<file path="src/rtl/st_sample_frame_capture_if.sv">
// Avalon-ST sample stream carrying a prefixed channel: one sample per beat,
// with SOP/EOP delimiting a frame.
interface st_sample_frame_capture_if #(
  parameter int DATA_W = 12,
  parameter int CHAN_W = 7
);
  logic              ready;
  logic              valid;
  logic [DATA_W-1:0] data;
  logic [CHAN_W-1:0] channel;
  logic              startofpacket;
  logic              endofpacket;

  modport master (input ready, output valid, data, channel, startofpacket, endofpacket);
  modport slave  (output ready, input valid, data, channel, startofpacket, endofpacket);
endinterface

</file>
<file path="src/rtl/st_sample_frame_capture.sv">
// Captures one ST packet per frame into a ping-pong per-channel sample table;
// a completed frame swaps banks so the reader sees a coherent snapshot.
module st_sample_frame_capture #(
  parameter int DATA_W = 12,
  parameter int CHAN_W = 7,
  parameter int CNT_W  = 16
) (
  input  logic                 clk,
  input  logic                 reset,
  st_sample_frame_capture_if.slave STin,
  input  logic                 rd_lock,
  input  logic [CHAN_W-1:0]    rd_addr,
  output logic [DATA_W-1:0]    rd_data,
  output logic                 rd_written,
  output logic                 frame_pulse,
  output logic [CNT_W-1:0]     frame_count,
  output logic [7:0]           err_count,
  output logic [CHAN_W:0]      frame_beats
);
  localparam int DEPTH = 2**CHAN_W;
  localparam logic [CHAN_W:0] BEAT_MAX = (CHAN_W+1)'(DEPTH);

  typedef enum logic [1:0] {IDLE, CAPTURE, HOLD} state_t;

  state_t                 state_q, state_d;
  logic                   bank_q, bank_d;
  logic [1:0][DEPTH-1:0]  mask_q, mask_d;
  logic [CHAN_W:0]        beats_q, beats_d;
  logic [CHAN_W:0]        frame_beats_q, frame_beats_d;
  logic [CNT_W-1:0]       frame_count_q, frame_count_d;
  logic [7:0]             err_count_q, err_count_d;
  logic                   frame_pulse_q, frame_pulse_d;
  logic                   rd_sel_q, rd_sel_d;
  logic                   rd_written_q, rd_written_d;
  logic                   rd_zero_q;
  logic                   xfer, wr_en, complete, swap, err_inc;
  logic [DEPTH-1:0]       ch_onehot;
  logic [DATA_W-1:0]      rd_word [2];

  assign STin.ready = ~reset & (state_q != HOLD);
  assign xfer       = STin.valid & STin.ready;
  assign ch_onehot  = DEPTH'(1) << STin.channel;

  always_comb begin
    state_d       = state_q;
    bank_d        = bank_q;
    mask_d        = mask_q;
    beats_d       = beats_q;
    frame_beats_d = frame_beats_q;
    frame_count_d = frame_count_q;
    err_count_d   = err_count_q;
    frame_pulse_d = 1'b0;
    wr_en         = 1'b0;
    complete      = 1'b0;
    swap          = 1'b0;
    err_inc       = 1'b0;
    case (state_q)
      IDLE: begin
        if (xfer) begin
          if (STin.startofpacket) begin
            wr_en          = 1'b1;
            mask_d[bank_q] = ch_onehot;
            beats_d        = (CHAN_W+1)'(1);
            state_d        = CAPTURE;
            complete       = STin.endofpacket;
          end else begin
            err_inc = 1'b1;
          end
        end
      end
      CAPTURE: begin
        if (xfer) begin
          wr_en = 1'b1;
          // A mid-frame SOP restarts the frame: prior slots of this frame are forgotten.
          if (STin.startofpacket) begin
            mask_d[bank_q] = ch_onehot;
            beats_d        = (CHAN_W+1)'(1);
            err_inc        = 1'b1;
          end else begin
            mask_d[bank_q] = mask_q[bank_q] | ch_onehot;
            if (beats_q != BEAT_MAX) beats_d = beats_q + (CHAN_W+1)'(1);
          end
          complete = STin.endofpacket;
        end
      end
      HOLD:    swap = ~rd_lock;
      default: state_d = IDLE;
    endcase

    if (complete) begin
      if (rd_lock) state_d = HOLD;
      else         swap    = 1'b1;
    end

    if (swap) begin
      bank_d        = ~bank_q;
      frame_pulse_d = 1'b1;
      frame_count_d = frame_count_q + CNT_W'(1);
      frame_beats_d = beats_d;
      state_d       = IDLE;
    end

    if (err_inc && (err_count_q != 8'hFF)) err_count_d = err_count_q + 8'd1;

    // Read samples the bank that is the snapshot before this edge's swap.
    rd_sel_d     = ~bank_q;
    rd_written_d = mask_q[~bank_q][rd_addr];
  end

  always_ff @(posedge clk) begin
    if (reset) begin
      state_q       <= IDLE;
      bank_q        <= 1'b0;
      mask_q        <= '0;
      beats_q       <= '0;
      frame_beats_q <= '0;
      frame_count_q <= '0;
      err_count_q   <= '0;
      frame_pulse_q <= 1'b0;
      rd_sel_q      <= 1'b0;
      rd_written_q  <= 1'b0;
      rd_zero_q     <= 1'b1;
    end else begin
      state_q       <= state_d;
      bank_q        <= bank_d;
      mask_q        <= mask_d;
      beats_q       <= beats_d;
      frame_beats_q <= frame_beats_d;
      frame_count_q <= frame_count_d;
      err_count_q   <= err_count_d;
      frame_pulse_q <= frame_pulse_d;
      rd_sel_q      <= rd_sel_d;
      rd_written_q  <= rd_written_d;
      rd_zero_q     <= 1'b0;
    end
  end

  // One simple dual-port RAM per bank with a registered read.
  genvar gi;
  generate
    for (gi = 0; gi < 2; gi++) begin : g_bank
      logic [DATA_W-1:0] mem [DEPTH];
      logic [DATA_W-1:0] rd_word_q;
      always_ff @(posedge clk) begin
        if (wr_en && (bank_q == 1'(gi))) mem[STin.channel] <= STin.data;
        rd_word_q <= mem[rd_addr];
      end
      assign rd_word[gi] = rd_word_q;
    end
  endgenerate

  assign rd_data     = rd_zero_q ? '0 : rd_word[rd_sel_q];
  assign rd_written  = rd_written_q;
  assign frame_pulse = frame_pulse_q;
  assign frame_count = frame_count_q;
  assign err_count   = err_count_q;
  assign frame_beats = frame_beats_q;
endmodule

</file>
<file path="src/flat_wrapper.sv">
// flat-port wrapper written by rule: the top's interface ports become plain ports
module st_sample_frame_capture_flat 
#(
  parameter int DATA_W = 12,
  parameter int CHAN_W = 7,
  parameter int CNT_W  = 16
)
  (clk, reset, rd_lock, rd_addr, rd_data, rd_written, frame_pulse, frame_count, err_count, frame_beats, STin_ready, STin_valid, STin_data, STin_channel, STin_startofpacket, STin_endofpacket);
  st_sample_frame_capture_if #(.DATA_W(DATA_W), .CHAN_W(CHAN_W)) STin_i ();
  input  logic clk;
  input  logic reset;
  input  logic rd_lock;
  input  logic [CHAN_W-1:0] rd_addr;
  output logic [DATA_W-1:0] rd_data;
  output logic rd_written;
  output logic frame_pulse;
  output logic [CNT_W-1:0] frame_count;
  output logic [7:0] err_count;
  output logic [CHAN_W:0] frame_beats;
  output wire logic [$bits(STin_i.ready)-1:0] STin_ready;
  input wire logic [$bits(STin_i.valid)-1:0] STin_valid;
  input wire logic [$bits(STin_i.data)-1:0] STin_data;
  input wire logic [$bits(STin_i.channel)-1:0] STin_channel;
  input wire logic [$bits(STin_i.startofpacket)-1:0] STin_startofpacket;
  input wire logic [$bits(STin_i.endofpacket)-1:0] STin_endofpacket;
  assign STin_ready = STin_i.ready;
  assign STin_i.valid = STin_valid;
  assign STin_i.data = STin_data;
  assign STin_i.channel = STin_channel;
  assign STin_i.startofpacket = STin_startofpacket;
  assign STin_i.endofpacket = STin_endofpacket;
  st_sample_frame_capture #(.DATA_W(DATA_W), .CHAN_W(CHAN_W), .CNT_W(CNT_W)) u_core (.clk(clk), .reset(reset), .STin(STin_i), .rd_lock(rd_lock), .rd_addr(rd_addr), .rd_data(rd_data), .rd_written(rd_written), .frame_pulse(frame_pulse), .frame_count(frame_count), .err_count(err_count), .frame_beats(frame_beats));
endmodule
</file>
<file path="config.mk">
export PLATFORM = ihp-sg13g2
export DESIGN_NAME = st_sample_frame_capture_flat
export DESIGN_NICKNAME = d
export VERILOG_FILES = /design/src/rtl/st_sample_frame_capture_if.sv /design/src/rtl/st_sample_frame_capture.sv /design/src/flat_wrapper.sv
export SDC_FILE = /design/constraint.sdc
export NUM_CORES = 2
export LEC_CHECK = 0
export BUFFER_PORTS_ARGS = -buffer_cell sg13g2_buf_2
export CORE_UTILIZATION = 35
export CTS_CLUSTER_SIZE = 7
export DETAILED_ROUTE_END_ITERATION = 8
export PLACE_DENSITY = 0.61
export SYNTH_ARGS = -nofsm -noshare
export SYNTH_HDL_FRONTEND = slang
export SYNTH_SLANG_ARGS = --single-unit
export TNS_END_PERCENT = 5
</file>
<file path="constraint.sdc">
create_clock -name clk -period 1.94 [get_ports clk]
set_input_delay 0.194 -clock clk [delete_from_list [all_inputs] [get_ports clk]]
set_output_delay 0.194 -clock clk [all_outputs]
set_load 0.01 [all_outputs]
</file>
==> results.yml <==
status:
  status: "complete, but fails checks"
  violations: "max-fanout violations, negative setup slack"
global_routing:
  grt_pass1_vias: 103000
  grt_pass1_wl_um: 920000
  metal2_usage_pct: 20.7
  antenna_found_initial: 22
  use_metal4_pct: 0.126
  grtUsageTotal_pct: 9.24
  grt_max_degree: 17
  grt_overflow: 0
  grt_busiest_layer: "Metal2"
  grt_use_metal3_pct: 16.4
sta:
  rsz0062_at_grt: "true"
  maxSlewViolCount: 0
  drv_fanout: 5
  clock_skew_ns: 0.0302
  fmax_ghz: 0.487
  relSlewSlack_pct: 75.4
  period_needed_ns: 2.05
  setup_slack_ns: -0.115
  setup-violations-final: 56
  period_share_pct: 106
  fin_tns_setup_ns: -2.72
  hold_violations: 0
  tightestPinTransition_ns: 0.616
clock_tree:
  clk_path_buf_depth: 5
  root_buffer: "buf_16"
  h-tree-depth: 7
  cts_tree: "done"
  cts_buffers: 683
  clock_latency_ns: 0.57
  path_clk_slew_ns: 0.03
  cts.sinks: 3399
finish:
  n_fill_cell: 45800
  multi_input_area_um2: 108000
  stdcell_area_um2: 366000
  ff_latch_area_um2: 167000
  drive_gt1_share_pct: 14.4
  most-common-layout-cells: "tiehi (3399), dfrbpq_1 (3398), mux2_1 (3180), mux4_1 (1024), buf_1 (987)"
  syn2layout_area_growth_pct: 25.3
  layout_commonest_cell: "tiehi"
  fin_nets: 15500
run:
  drv_cap: 0
place:
  hpwl_um: 508000
  place_congestion: 0.469
  io_buffers: 78
  postPlaceCellArea_um2: 333000
  pre_cts_slack_ns: -0.929
critical_path:
  r2r-end: "u_core.rd_written$_SDFF_PP0_"
  ff2ff_setup_slack_ns: -0.11
  crit_buf_inv: 4
  endpoint_kind: "flip-flop"
  crit_slowest_cell: "a221oi_1"
  critPathKind: "reg2reg"
  slowest_delay_ns: 0.53
  path_max_fanout: 8
  crit_family: "compound AO/OA/AOI/OAI gates"
  rr_worst_depth: 10
  start_kind: "flip-flop"
  cp.arrival_ns: 2.46
  crit_chain: "buf_8 -> buf_16 -> buf_16 -> mux4_1 -> mux2_1 -> a22oi_1 -> a221oi_1 -> buf_2 -> a221oi_1 -> o21ai_1"
  crit_required_ns: 2.34
  worst_r2r_startpoint: "u_core.bank_q$_SDFFE_PP0P_"
detailed_routing:
  wl_metal2_um: 331000
  post_drt_wl_per_cell_um: 42.4
  vias_per_cell: 6.03
  drc: 0
  detail-route-antenna-nets: 0
  metal3_length_um: 316000
  dr_wl_metal4_um: 10900
  vias: 93500
  dr.first_iter.drc_count: 4403
  drt_wl_total_um: 658000
  drt_pre_antenna_iters: 5
power:
  power_leakage_nw: 32100
  p_total_w: 0.182
  pwr-share-clk_pct: 42.6
  share_seq_of_total_power_pct: 53.3
  p_per_area_nw_per_um2: 497
  power.switching_w: 0.0283
  swShare_pct: 15.5
  vdd_ir_drop_max_mv: 22.4
  pwr-share-comb_pct: 4.2
  p_int_w: 0.153
die:
  placementRows: 241
  die_height_um: 948
  io-pin-count: 79
  fp.dieW_um: 948
  start_util_pct: 35.1
  dieArea_um2: 899000
  taps: 0
  coreArea_um2: 832000
logic_synthesis:
  ys_types: 39
  synth_seq_cells: 3399
  yosysSeqAreaShare_pct: 57.0
  syn_area_um2: 292000
  syn_avg_cell_area_um2: 28.4
  yosysWarnings: 1
  syn_inst: 10300
worst_hold_path:
  holdPathEnd: "u_core.g_bank[1].rd_word_q[5]$_DFF_P_"
  hold_depth: 4
  worstHoldPathType: "in2reg"
  hold_start: "rd_addr[5]"
worst max path at each step:
stage	to	cells after the start	from
after floorplan	u_core.g_bank[0].rd_word_q[8]$_DFF_P_	8	rd_addr[2]
after detailed placement	u_core.g_bank[0].rd_word_q[3]$_DFF_P_	11	rd_addr[2]
final	u_core.rd_written$_SDFF_PP0_	10	u_core.bank_q$_SDFFE_PP0P_
after global placement	u_core.rd_written$_SDFF_PP0_	9	rd_addr[3]
after CTS	rd_data[1]	5	u_core.rd_sel_q$_SDFF_PP0_
after global routing	u_core.rd_written$_SDFF_PP0_	10	u_core.bank_q$_SDFFE_PP0P_
tightest hold or removal path, stage by stage:
cell and delay (ns):
buf_2 0.16, a221oi_1 0.16, buf_4 0.14, a221oi_1 0.07
through the flow:
| stage | std cells | utilization [%] | hold WS, ns |
|---|---|---|---|
| after CTS | 15500 | 43.9 | 0.00866 |
| after detailed placement | 14800 | 40.0 | 0.289 |
| final | 15500 | 44.0 | 0.224 |
| after global routing | 15500 | 44.0 | 0.0114 |
| after global placement | 14800 | 40.0 | 0.287 |
| after floorplan | 13700 | - | 0.226 |
metal layers:
layer   vias up  part of all wire (%)
Metal3     1096                    48
Metal2    43900                    50
Metal4       25                   1.6
Metal1    48400                     -
Metal5        -                 0.054
flip-flops by register name (all words and copies together), names as in the netlist:
signal	cells
u_core.rd_zero_q	1
u_core.frame_beats	8
u_core.mask_q	256
u_core.g_bank.mem	3072
u_core.frame_count	16
u_core.frame_pulse	1
u_core.rd_sel_q	1
u_core.state_q	2
u_core.err_count	8
u_core.beats_q	8
u_core.bank_q	1
u_core.rd_written	1
u_core.g_bank.rd_word_q	24
cell type report:
class	count	area share [%]
clock buffer	710	8.80
sequential	3399	45.5
timing repair buffer	2461	9.36
antenna	7	0.0104
tie	3399	6.74
multi-input combinational	5512	29.5
inverter	24	0.0377
power groups by stage:
stage,clock network (W),logic (W),registers [W]
after floorplan,0,0.00516,0.0973
after global placement,0,0.00738,0.0975
after detailed placement,0,0.00740,0.0975
after CTS,0.0776,0.00747,0.0968
final,0.0774,0.00757,0.0968
after global routing,0.0804,0.00809,0.0968
kinds of logic (layout without fill, tap and decap cells):
logic type             after synthesis  after routing  synth area share [%]
XOR/XNOR                            20             20                0.0994
buffers and inverters             1368           3195                  6.01
AND/OR/NAND/NOR                    894            894                  2.47
other                                1           3406               0.00249
flip-flops                        3399           3399                  57.0
multiplexers                      4204           4204                  33.1
AO/OA/AOI/OAI                      394            394                  1.27
cells in the mapped netlist:
master / instances / area (um^2)
a21o_1: 5 / 63.5
a21oi_1: 303 / 2750
a221oi_1: 14 / 203
a22oi_1: 17 / 184
and2_1: 34 / 308
and3_1: 5 / 63.5
and4_1: 1 / 14.5
buf_1: 452 / 3280
buf_16: 24 / 1090
buf_2: 286 / 2590
buf_4: 360 / 5230
buf_8: 222 / 5240
dfrbpq_1: 3399 / 167000
inv_1: 20 / 109
inv_2: 4 / 29.0
mux2_1: 3180 / 57700
mux4_1: 1024 / 39000
nand2_1: 437 / 3170
nand2_2: 15 / 163
nand2b_1: 39 / 354
nand2b_2: 1 / 14.5
nand3_1: 40 / 363
nand3b_1: 3 / 38.1
nand4_1: 9 / 98.0
nor2_1: 215 / 1560
nor2_2: 14 / 152
nor2b_1: 12 / 109
nor2b_2: 3 / 38.1
nor3_1: 30 / 272
nor3_2: 14 / 229
nor4_1: 7 / 76.2
nor4_2: 2 / 43.5
o21ai_1: 55 / 499
or2_1: 7 / 63.5
or3_1: 4 / 50.8
or4_1: 2 / 29.0
tiehi: 1 / 7.26
xnor2_1: 11 / 160
xor2_1: 9 / 131
timing repair:
| action | in CTS | in global routing |
|---|---|---|
| endpoints found under the setup margin | 26 | 188 |
| setup buffers | 0 | 6 |
| pin swaps | 4 | 16 |
| hold buffers | 31 | 1 |
| gates resized for setup | 14 | 41 |
| endpoints found under the hold margin | 255 | 1 |
(Power assumes the default switching activity.)
